File: src/rtl/bcd_sched_pkg.sv
// Shared definitions for the BCD conversion scheduler.
//   state_e    : scheduler FSM states (IDLE, ISSUE, WAIT, DELIVER)
//   BCD_MAX    : largest operand a four-digit BCD result can represent
//   BCD_ERR    : result word reported for an aborted conversion
//   CH_W       : width of a channel index (covers up to 8 channels)
//   clamp_bcd  : clamps an operand to BCD_MAX and reports whether it clamped
package bcd_sched_pkg;

    typedef enum logic [1:0] {
        ST_IDLE    = 2'd0,
        ST_ISSUE   = 2'd1,
        ST_WAIT    = 2'd2,
        ST_DELIVER = 2'd3
    } state_e;

    localparam logic [15:0] BCD_MAX = 16'd9999;
    localparam logic [15:0] BCD_ERR = 16'hFFFF;
    localparam int          CH_W    = 3;

    // Returns {sat, value}.
    function automatic logic [16:0] clamp_bcd(input logic [15:0] v);
        if (v > BCD_MAX) begin
            return {1'b1, BCD_MAX};
        end
        return {1'b0, v};
    endfunction

endpackage

File: src/rtl/bcd_scheduler_arb.sv
// Combinational round-robin arbiter.
// Searches the request vector starting at (last_grant+1) mod NUM_CH and
// returns the first requesting channel.
//   req        : per-channel request bits
//   last_grant : channel served most recently
//   grant      : selected channel index (0 when no request)
//   any_req    : at least one request bit is high
module rr_arbiter
    import bcd_sched_pkg::*;
#(
    parameter int NUM_CH = 3
) (
    input  logic [NUM_CH-1:0] req,
    input  logic [CH_W-1:0]   last_grant,
    output logic [CH_W-1:0]   grant,
    output logic              any_req
);

    // Walk distances from farthest to nearest; the nearest hit overwrites
    // the others, so the channel right after last_grant has top priority.
    always_comb begin
        grant   = '0;
        any_req = 1'b0;
        for (int k = NUM_CH; k >= 1; k--) begin
            for (int j = 0; j < NUM_CH; j++) begin
                if (req[j] && (j == ((int'(last_grant) + k) % NUM_CH))) begin
                    grant   = CH_W'(j);
                    any_req = 1'b1;
                end
            end
        end
    end

endmodule

File: src/rtl/bcd_scheduler.sv
// Schedules requests from NUM_CH channels onto one shared binary-to-BCD
// converter. One conversion is in flight at a time; channels are served
// round-robin and each delivered result is tagged with its channel.
//
// Optional feature: define BCD_SCHED_TIMEOUT_EN to abort a conversion that
// has not completed after TIMEOUT_CYCLES WAIT cycles (result 16'hFFFF with
// result_err set). Without it WAIT is unbounded and result_err is 0.
//
// Ports:
//   clk, rst      : clock (rising edge), synchronous active-low reset
//   req, bin_in   : per-channel request level and 16-bit binary operand
//   ack           : one-cycle pulse to the served channel
//   conv_start    : one-cycle start pulse to the converter
//   conv_bin      : operand to the converter, held until the next grant
//   conv_done     : converter completion flag (rising edge completes)
//   conv_dec      : converter BCD result, valid while conv_done is high
//   dec_out       : last delivered BCD result
//   result_valid  : one-cycle pulse qualifying the result outputs
//   result_ch     : channel the delivered result belongs to
//   result_sat    : delivered operand was clamped to 9999
//   result_err    : delivered result is an aborted conversion
module bcd_scheduler
    import bcd_sched_pkg::*;
#(
    parameter int NUM_CH         = 3,
    parameter int TIMEOUT_CYCLES = 64
) (
    input  logic                 clk,
    input  logic                 rst,
    input  logic [NUM_CH-1:0]    req,
    input  logic [NUM_CH*16-1:0] bin_in,
    output logic [NUM_CH-1:0]    ack,
    output logic                 conv_start,
    output logic [15:0]          conv_bin,
    input  logic                 conv_done,
    input  logic [15:0]          conv_dec,
    output logic [15:0]          dec_out,
    output logic                 result_valid,
    output logic [CH_W-1:0]      result_ch,
    output logic                 result_sat,
    output logic                 result_err
);

    if (NUM_CH < 2 || NUM_CH > 8 || TIMEOUT_CYCLES < 1) begin : g_bad_cfg
        $error("bcd_scheduler: illegal NUM_CH or TIMEOUT_CYCLES");
    end

    state_e              state_q;
    logic [CH_W-1:0]     last_grant_q;
    logic [CH_W-1:0]     grant_q;
    logic                sat_q;
    logic                done_prev_q;
    logic                conv_start_q;
    logic [15:0]         conv_bin_q;
    logic [NUM_CH-1:0]   ack_q;
    logic [15:0]         dec_out_q;
    logic                result_valid_q;
    logic [CH_W-1:0]     result_ch_q;
    logic                result_sat_q;

    logic [CH_W-1:0]     arb_grant;
    logic                arb_any;
    logic [15:0]         raw_bin;
    logic [15:0]         op_val_d;
    logic                op_sat_d;

    rr_arbiter #(
        .NUM_CH (NUM_CH)
    ) u_arb (
        .req        (req),
        .last_grant (last_grant_q),
        .grant      (arb_grant),
        .any_req    (arb_any)
    );

    // Operand of the channel the arbiter would grant this cycle, clamped.
    always_comb begin
        raw_bin = '0;
        for (int j = 0; j < NUM_CH; j++) begin
            if (CH_W'(j) == arb_grant) begin
                raw_bin = bin_in[16*j +: 16];
            end
        end
        {op_sat_d, op_val_d} = clamp_bcd(raw_bin);
    end

`ifdef BCD_SCHED_TIMEOUT_EN
    localparam int TMO_W = $clog2(TIMEOUT_CYCLES + 1);
    logic [TMO_W-1:0] tmo_cnt_q;
    logic             result_err_q;
`endif

    always_ff @(posedge clk) begin
        if (!rst) begin
            state_q        <= ST_IDLE;
            last_grant_q   <= CH_W'(NUM_CH - 1);
            grant_q        <= '0;
            sat_q          <= 1'b0;
            done_prev_q    <= 1'b0;
            conv_start_q   <= 1'b0;
            conv_bin_q     <= '0;
            ack_q          <= '0;
            dec_out_q      <= '0;
            result_valid_q <= 1'b0;
            result_ch_q    <= '0;
            result_sat_q   <= 1'b0;
`ifdef BCD_SCHED_TIMEOUT_EN
            tmo_cnt_q      <= '0;
            result_err_q   <= 1'b0;
`endif
        end else begin
            // Tracked every cycle so a level already high when WAIT is
            // entered is seen as "previously high" and cannot complete.
            done_prev_q    <= conv_done;
            conv_start_q   <= 1'b0;
            ack_q          <= '0;
            result_valid_q <= 1'b0;

            case (state_q)
                ST_IDLE: begin
                    if (arb_any) begin
                        grant_q      <= arb_grant;
                        conv_bin_q   <= op_val_d;
                        sat_q        <= op_sat_d;
                        conv_start_q <= 1'b1;
                        state_q      <= ST_ISSUE;
                    end
                end

                ST_ISSUE: begin
`ifdef BCD_SCHED_TIMEOUT_EN
                    tmo_cnt_q <= '0;
`endif
                    state_q <= ST_WAIT;
                end

                ST_WAIT: begin
                    if (conv_done && !done_prev_q) begin
                        dec_out_q      <= conv_dec;
                        ack_q          <= NUM_CH'(1) << grant_q;
                        result_valid_q <= 1'b1;
                        result_ch_q    <= grant_q;
                        result_sat_q   <= sat_q;
`ifdef BCD_SCHED_TIMEOUT_EN
                        result_err_q   <= 1'b0;
`endif
                        state_q        <= ST_DELIVER;
                    end
`ifdef BCD_SCHED_TIMEOUT_EN
                    else if (tmo_cnt_q == TMO_W'(TIMEOUT_CYCLES - 1)) begin
                        dec_out_q      <= BCD_ERR;
                        ack_q          <= NUM_CH'(1) << grant_q;
                        result_valid_q <= 1'b1;
                        result_ch_q    <= grant_q;
                        result_sat_q   <= sat_q;
                        result_err_q   <= 1'b1;
                        state_q        <= ST_DELIVER;
                    end else begin
                        tmo_cnt_q <= tmo_cnt_q + 1'b1;
                    end
`endif
                end

                ST_DELIVER: begin
                    last_grant_q <= grant_q;
                    state_q      <= ST_IDLE;
                end

                default: state_q <= ST_IDLE;
            endcase
        end
    end

    assign ack          = ack_q;
    assign conv_start   = conv_start_q;
    assign conv_bin     = conv_bin_q;
    assign dec_out      = dec_out_q;
    assign result_valid = result_valid_q;
    assign result_ch    = result_ch_q;
    assign result_sat   = result_sat_q;
`ifdef BCD_SCHED_TIMEOUT_EN
    assign result_err   = result_err_q;
`else
    assign result_err   = 1'b0;
`endif

endmodule

File: config.mk
export PLATFORM = ihp-sg13g2
export DESIGN_NAME = bcd_scheduler
export DESIGN_NICKNAME = d
export VERILOG_FILES = /design/src/rtl/bcd_sched_pkg.sv /design/src/rtl/bcd_scheduler_arb.sv /design/src/rtl/bcd_scheduler.sv
export SDC_FILE = /design/constraint.sdc
export NUM_CORES = 1
export LEC_CHECK = 0
export BUFFER_PORTS_ARGS = -buffer_cell sg13g2_buf_1
export CAP_MARGIN = 20
export CORE_UTILIZATION = 37
export DETAILED_ROUTE_END_ITERATION = 10
export PLACE_DENSITY = 0.64
export SLEW_MARGIN = 20
export SYNTH_ARGS = -nofsm -noshare
export SYNTH_HDL_FRONTEND = slang
export SYNTH_HIERARCHICAL = 1
export SYNTH_SLANG_ARGS = --single-unit
File: constraint.sdc
create_clock -name clk -period 2.5 [get_ports clk]
set_input_delay 0.5 -clock clk [delete_from_list [all_inputs] [get_ports clk]]
set_output_delay 0.5 -clock clk [all_outputs]
set_load 0.1 [all_outputs]
==> qor.txt, run 1 <==
status -> finished, final reports clean
Wirelength per Cell -> 21.30 um
gr ovfl total -> 0
FMAX -> 478.2 MHz
GRT Total Usage -> 6.281%
Final Instance Area -> 6164 um^2
die height -> 150.2 um
Residual DRC -> 0
Worst Setup Start Kind -> input pin
layout cell share with drive strength beyond 1 -> 3.272%
Cell Count Post-Placement -> 473
via/cell ratio -> 5.219
Post-layout nets -> 554
final hold viol count -> 0
Period minus WS final -> 2.091 ns
gpl congestion -> 0.5867
Detailed Route WL -> 10420 um
vias in the first global route -> 2590
Chip Width -> 150.2 um
Tap Cells -> 0
MaxCap Viol Count -> 0
Final WS setup -> 0.4087 ns
Sw Ratio -> 30.14%
final setup skew -> 0.004687 ns
IO Pins -> 112
CTS tree -> built
antenna-violating nets left -> 0
Comb pwr share -> 26.3%
Avg Cell Area, Syn -> 15.78 um^2
R2R depth -> 10
Cell Rows -> 30
DP Worst Slack -> 0.1581 ns
internal power -> 1.439 mW
Final Max Tran Viols -> 0
Psw -> 0.6207 mW
PD cells -> 334.2 nW/um^2
cts hold-fix bufs -> 0
Initial DRC Count -> 98
IR drop worst, VDD -> 4.808 mV
Post-DP HPWL -> 8618 um
CTS root buf -> buf_4
PostCTS Resize Cnt -> 0
Hold Path Stages -> 2
Crit Path Category -> in -> reg
Synth cell types -> 29
setup TNS -> 0 ns
Yosys top cell by area -> dfrbpq_1
first-pass GRT wire length -> 16080 um
WP data required -> 2.60 ns
H-Tree Level Count -> 3
crit-path max FO -> 8
number of port buffers -> 108
Clock Path Buffers -> 2
initial antenna violation count -> 0
max-fanout violation count -> 0
setup violators final -> 0
min-delay worst type -> reg -> reg
first-pass iteration count of the detailed router -> 4
CP endpoint kind -> flop
Area contributors post-synth -> dfrbpq_1 49%, a21oi_1 8.3%, nand2_1 6.2%
Synth Cell Area -> 4908 um^2
starting density of the core -> 37.73%
synth warn -> 4
Leak -> 439.5 nW
max_slew headroom -> 82.47%
crit path DAT -> 2.19 ns
P&R area growth vs syn -> 25.58%
Tcrit/Tclk final -> 83.65%
flops & latches, synth -> 49
placed cell areas -> 5995 um^2
ys flop type -> dfrbpq_1
Synth top area share -> 48.91%
die area -> 22550 um^2
CTS Sinks -> 49
Setup Buffers After CTS -> 0
Final Non-Filler Cells -> 489
RSZ-0062 raised after global routing -> no
largest net degree at the start of global routing -> 18
via count -> 2552
Syn Inst Count -> 311
n_diodes -> 0
Seq/Total Area, Yosys -> 48.91%
Clk network pwr share -> 15.3%
Num CTS Buffers -> 9
Core Footprint -> 13010 um^2
worst slew pin tran -> 0.4395 ns
Clk pin slew, worst setup/hold paths -> 0.05 ns
Reg power frac -> 58.4%
worst skew pair latency -> 0.23 ns
path summary, 6_finish.rpt:
path | startpoint | end | slack [ns]
worst max-delay path | req[0] | sat_q | 0.41
worst max register to register | last_grant_q[1] | sat_q | 0.48
worst min-delay path | conv_bin[13] | conv_bin[13] | 0.30
worst min register to register | conv_bin[13] | conv_bin[13] | 0.30
sequential cells by signal, summed over array words and instances (netlist names):
| name | cells |
|---|---|
| state_q | 2 |
| result_valid | 1 |
| dec_out | 16 |
| conv_start | 1 |
| ack | 3 |
| conv_bin | 14 |
| result_sat | 1 |
| sat_q | 1 |
| result_ch | 3 |
| last_grant_q | 3 |
| done_prev_q | 1 |
| grant_q | 3 |
per-layer routing:
layer / vias up / track usage, % / wire [um]
Metal3: 25 / 10.34 / 4892
Metal1: 1408 / - / -
Metal2: 1117 / 15.33 / 5404
Metal4: 2 / 0 / 107
Metal5: - / 0 / 11
synthesized netlist by cell type (3+ instances only):
master / instances
dfrbpq_1: 49
a21oi_1: 45
nand2_1: 42
nand2b_1: 32
nor2_1: 25
o21ai_1: 20
buf_1: 16
mux2_1: 14
a22oi_1: 12
inv_1: 9
nor4_1: 9
nand3_1: 6
a21oi_2: 5
or4_1: 4
buf_2: 3
nor3_1: 3
placed cells by master (no fill, tap or decap), types with 2 or more instances in the layout:
cell type	netlist	final
nand2_1	42	42
nor3_1	3	3
nor2b_2	2	2
o21ai_1	20	20
nand2b_1	32	32
nand3_1	6	6
nor4_1	9	9
nor2_1	25	25
buf_1	16	134
tielo	2	4
nor2b_1	2	2
mux2_1	14	14
buf_4	1	9
or4_1	4	4
inv_1	9	16
a21oi_1	45	45
a21oi_2	5	5
tiehi	1	49
dfrbpq_1	49	49
a22oi_1	12	12
power groups by stage:
stage          sequential (mW)  combinational (mW)  clock, mW
6_report                  1.20               0.542      0.314
5_1_grt                   1.21               0.589      0.358
4_1_cts                   1.21               0.544      0.330
3_5_place_dp              1.22               0.542          0
3_3_place_gp              1.22               0.539          0
2_1_floorplan             1.43               0.214          0
through the flow:
stage / hold WS [ns] / utilization, % / power [mW]
6_report: 0.3043 / 47.38 / 2.060
5_1_grt: 0.3201 / 47.38 / 2.159
4_1_cts: 0.3087 / 47.38 / 2.079
3_5_place_dp: 0.2951 / 46.08 / 1.763
3_3_place_gp: 0.2890 / 46.08 / 1.758
2_1_floorplan: 0.2659 / - / 1.645
area by class of cell:
type | count | area, um^2
Clock buffer | 9 | 130.6
Clock inverter | 7 | 38.10
Fill cell | 832 | 6846
Inverter | 9 | 48.99
Multi-Input combinational cell | 228 | 2188
Sequential cell | 49 | 2400
Tie cell | 53 | 384.7
Timing Repair Buffer | 134 | 972.5
kinds of logic after synthesis:
group | count (synthesis) | share of synthesized area (%)
mux | 14 | 5.176
flops | 49 | 48.91
buf+inv | 31 | 6.063
compound gates | 84 | 16.70
simple gates | 129 | 22.41
other cells | 3 | 0.4437
xor+xnor | 1 | 0.2958
critical path, cell delays in order:
cell and delay (ns):
buf_1 0.08, nor2b_2 0.10, o21ai_1 0.09, a21oi_1 0.08, nor3_1 0.10, buf_1 0.20, buf_1 0.17, mux2_1 0.13
o21ai_1 0.08, nor3_1 0.33, a21oi_2 0.20, o21ai_1 0.12
Note: power is estimated with default switching activity, not from simulation.
==> run 2, diff against run 1 <==
Clock period 2.5 ns to 2.08 ns, I/O delays scaled along.
==> qor.txt, run 2 (synthesis results as in run 1) <==
worst skew pair latency -> 0.23 ns (about the same)
CP cell instances -> buf_1 > nor2b_2 > o21ai_1 > a21oi_1 > nor3_1 > buf_2 > buf_1 > mux2_1 > o21ai_1 > nand4_1 > a21oi_2 > o21ai_1 (was buf_1 > nor2b_2 > o21ai_1 > a21oi_1 > nor3_1 > buf_1 > buf_1 > mux2_1 > o21ai_1 > nor3_1 > a21oi_2 > o21ai_1)
Final Max Tran Viols -> 0 (unchanged)
Leak -> 438.0 nW (was 439.5 nW)
slowest stage delay, CP -> 0.19 ns (was 0.33 ns)
CTS root buf -> buf_4 (unchanged)
Clock Path Buffers -> 2 (unchanged)
worst reg-to-reg setup slack -> 0.28 ns (was 0.48 ns)
vias in the first global route -> 2683 (was 2590)
Num CTS Buffers -> 9 (unchanged)
max_slew headroom -> 82.69% (was 82.47%)
final setup skew -> 0.005640 ns (was 0.004687 ns)
number of port buffers -> 108 (unchanged)
starting density of the core -> 37.73% (unchanged)
max-fanout violation count -> 0 (unchanged)
final hold viol count -> 0 (unchanged)
Worst path slowest cell -> mux2_1 (was nor3_1)
initial antenna violation count -> 0 (unchanged)
Wirelength per Cell -> 21.25 um (was 21.30 um)
n_diodes -> 0 (unchanged)
most frequent cells in the layout -> 141 x buf_1, 49 x dfrbpq_1, 49 x tiehi, 45 x a21oi_1, 42 x nand2_1 (was 134 x buf_1, 49 x dfrbpq_1, 49 x tiehi, 45 x a21oi_1, 42 x nand2_1)
Worst Path Buf+Inv -> 3 (unchanged)
WP data required -> 2.19 ns (was 2.60 ns)
Tcrit/Tclk final -> 88.83%
CTS tree -> built (unchanged)
GRT Total Usage -> 6.312% (was 6.281%)
antenna-violating nets left -> 0 (unchanged)
Residual DRC -> 0 (unchanged)
total power -> 2.494 mW (was 2.060 mW)
IR drop worst, VDD -> 11.80 mV (was 4.808 mV)
Crit path max-delay family -> compound AO/OA/AOI/OAI gates (unchanged)
Post-DP HPWL -> 8707 um (was 8618 um)
Crit Path Category -> in -> reg (unchanged)
CP endpoint kind -> flop (unchanged)
first-pass iteration count of the detailed router -> 4 (unchanged)
Util after Layout -> 48.08% (was 47.38%)
via count -> 2554 (was 2552)
Post-layout nets -> 565 (was 554)
RSZ-0062 raised after global routing -> no (unchanged)
Tap Cells -> 0 (unchanged)
largest net degree at the start of global routing -> 18 (unchanged)
Core Footprint -> 13010 um^2 (unchanged)
Fill cells -> 805 (was 832)
Cell Rows -> 30 (unchanged)
worst slew pin tran -> 0.4341 ns (was 0.4395 ns)
Top cell by count, worst path -> o21ai_1
MaxCap Viol Count -> 0 (unchanged)
via/cell ratio -> 5.108 (was 5.219)
Initial DRC Count -> 114 (was 98)
first-pass GRT wire length -> 16160 um (was 16080 um)
crit-path max FO -> 8 (unchanged)
cts hold-fix bufs -> 0 (unchanged)
min-delay worst type -> reg -> reg (unchanged)
IO Pins -> 112 (unchanged)
gpl congestion -> 0.5695 (was 0.5867)
PD cells -> 398.8 nW/um^2 (was 334.2 nW/um^2)
layout cell share with drive strength beyond 1 -> 4.200% (was 3.272%)
most common library cell in the layout ignoring fill and taps -> buf_1 (unchanged)
Worst Setup Start Kind -> input pin (unchanged)
Chip Width -> 150.2 um (unchanged)
max reg flops -> 16 (unchanged)
H-Tree Level Count -> 3 (unchanged)
Detailed Route WL -> 10620 um (was 10420 um)
Clk pin slew, worst setup/hold paths -> 0.05 ns (about the same)
Period minus WS final -> 1.848 ns
P&R area growth vs syn -> 27.43% (was 25.58%)
status -> finished, final reports clean (unchanged)
die height -> 150.2 um (unchanged)
setup violators final -> 0 (unchanged)
crit path DAT -> 1.95 ns (was 2.19 ns)
FMAX -> 541.3 MHz
CTS Sinks -> 49 (unchanged)
die area -> 22550 um^2 (unchanged)
setup TNS -> 0 ns (unchanged)
gr ovfl total -> 0 (unchanged)
==> run 2: worst register-to-register path, stage delays in order, from the launching register on <==
cell and delay [ns]:
dfrbpq_1 0.25, nor2b_2 0.06, o21ai_1 0.09, a21oi_1 0.08, nor3_1 0.09, buf_2 0.16
buf_1 0.17, mux2_1 0.19, o21ai_1 0.15, nand4_1 0.17, a21oi_2 0.17, o21ai_1 0.10
==> run 2: final timing paths <==
path,cells after the start,startpoint,endpoint
setup reg to reg,11,last_grant_q[2],conv_bin[3]
hold / removal,2,sat_q,sat_q
setup / recovery,12,req[0],conv_bin[3]
hold reg to reg,2,sat_q,sat_q
==> run 2: power by group <==
part / total [mW] / internal, mW / switching (mW)
Sequential: 1.45 / 1.40 / 0.0437
Combinational: 0.665 / 0.166 / 0.499
Clock: 0.382 / 0.170 / 0.212
Total: 2.49 / 1.74 / 0.755
==> run 2: metrics by stage <==
stage	cell area, um^2	cells	setup slack, ns	hold slack [ns]
6_report	6254	500	0.2324	0.2944
5_1_grt	6254	500	0.1099	0.3178
4_1_cts	6251	500	0.1744	0.3014
3_5_place_dp	6082	484	0.0009071	0.2879
3_3_place_gp	6082	484	0.04618	0.2870
2_1_floorplan	5271	361	0.1415	0.2659
==> run 2: final cells by class <==
cell class / instances / area [um^2] / area share, %
Clock inverter: 7 / 38.10 / 0.6092
Inverter: 9 / 48.99 / 0.7833
Sequential cell: 49 / 2400 / 38.38
Tie cell: 53 / 384.7 / 6.150
Timing Repair Buffer: 145 / 1060 / 16.94
Multi-Input combinational cell: 228 / 2192 / 35.04
Clock buffer: 9 / 130.6 / 2.089
==> run 2: metal layers <==
layer   routed length [um]  vias to the layer above  GRT usage (%)
Metal1                   -                     1423              -
Metal2                5410                     1090          15.04
Metal3                4984                       41          10.45
Metal4                 228                        0         0.2865
Metal5                   0                        -              0
==> run 2: repair_timing <==
action	4_1_cts	5_1_grt
endpoints found under the setup margin	0	4
gates resized for setup	0	1
setup buffers	0	0
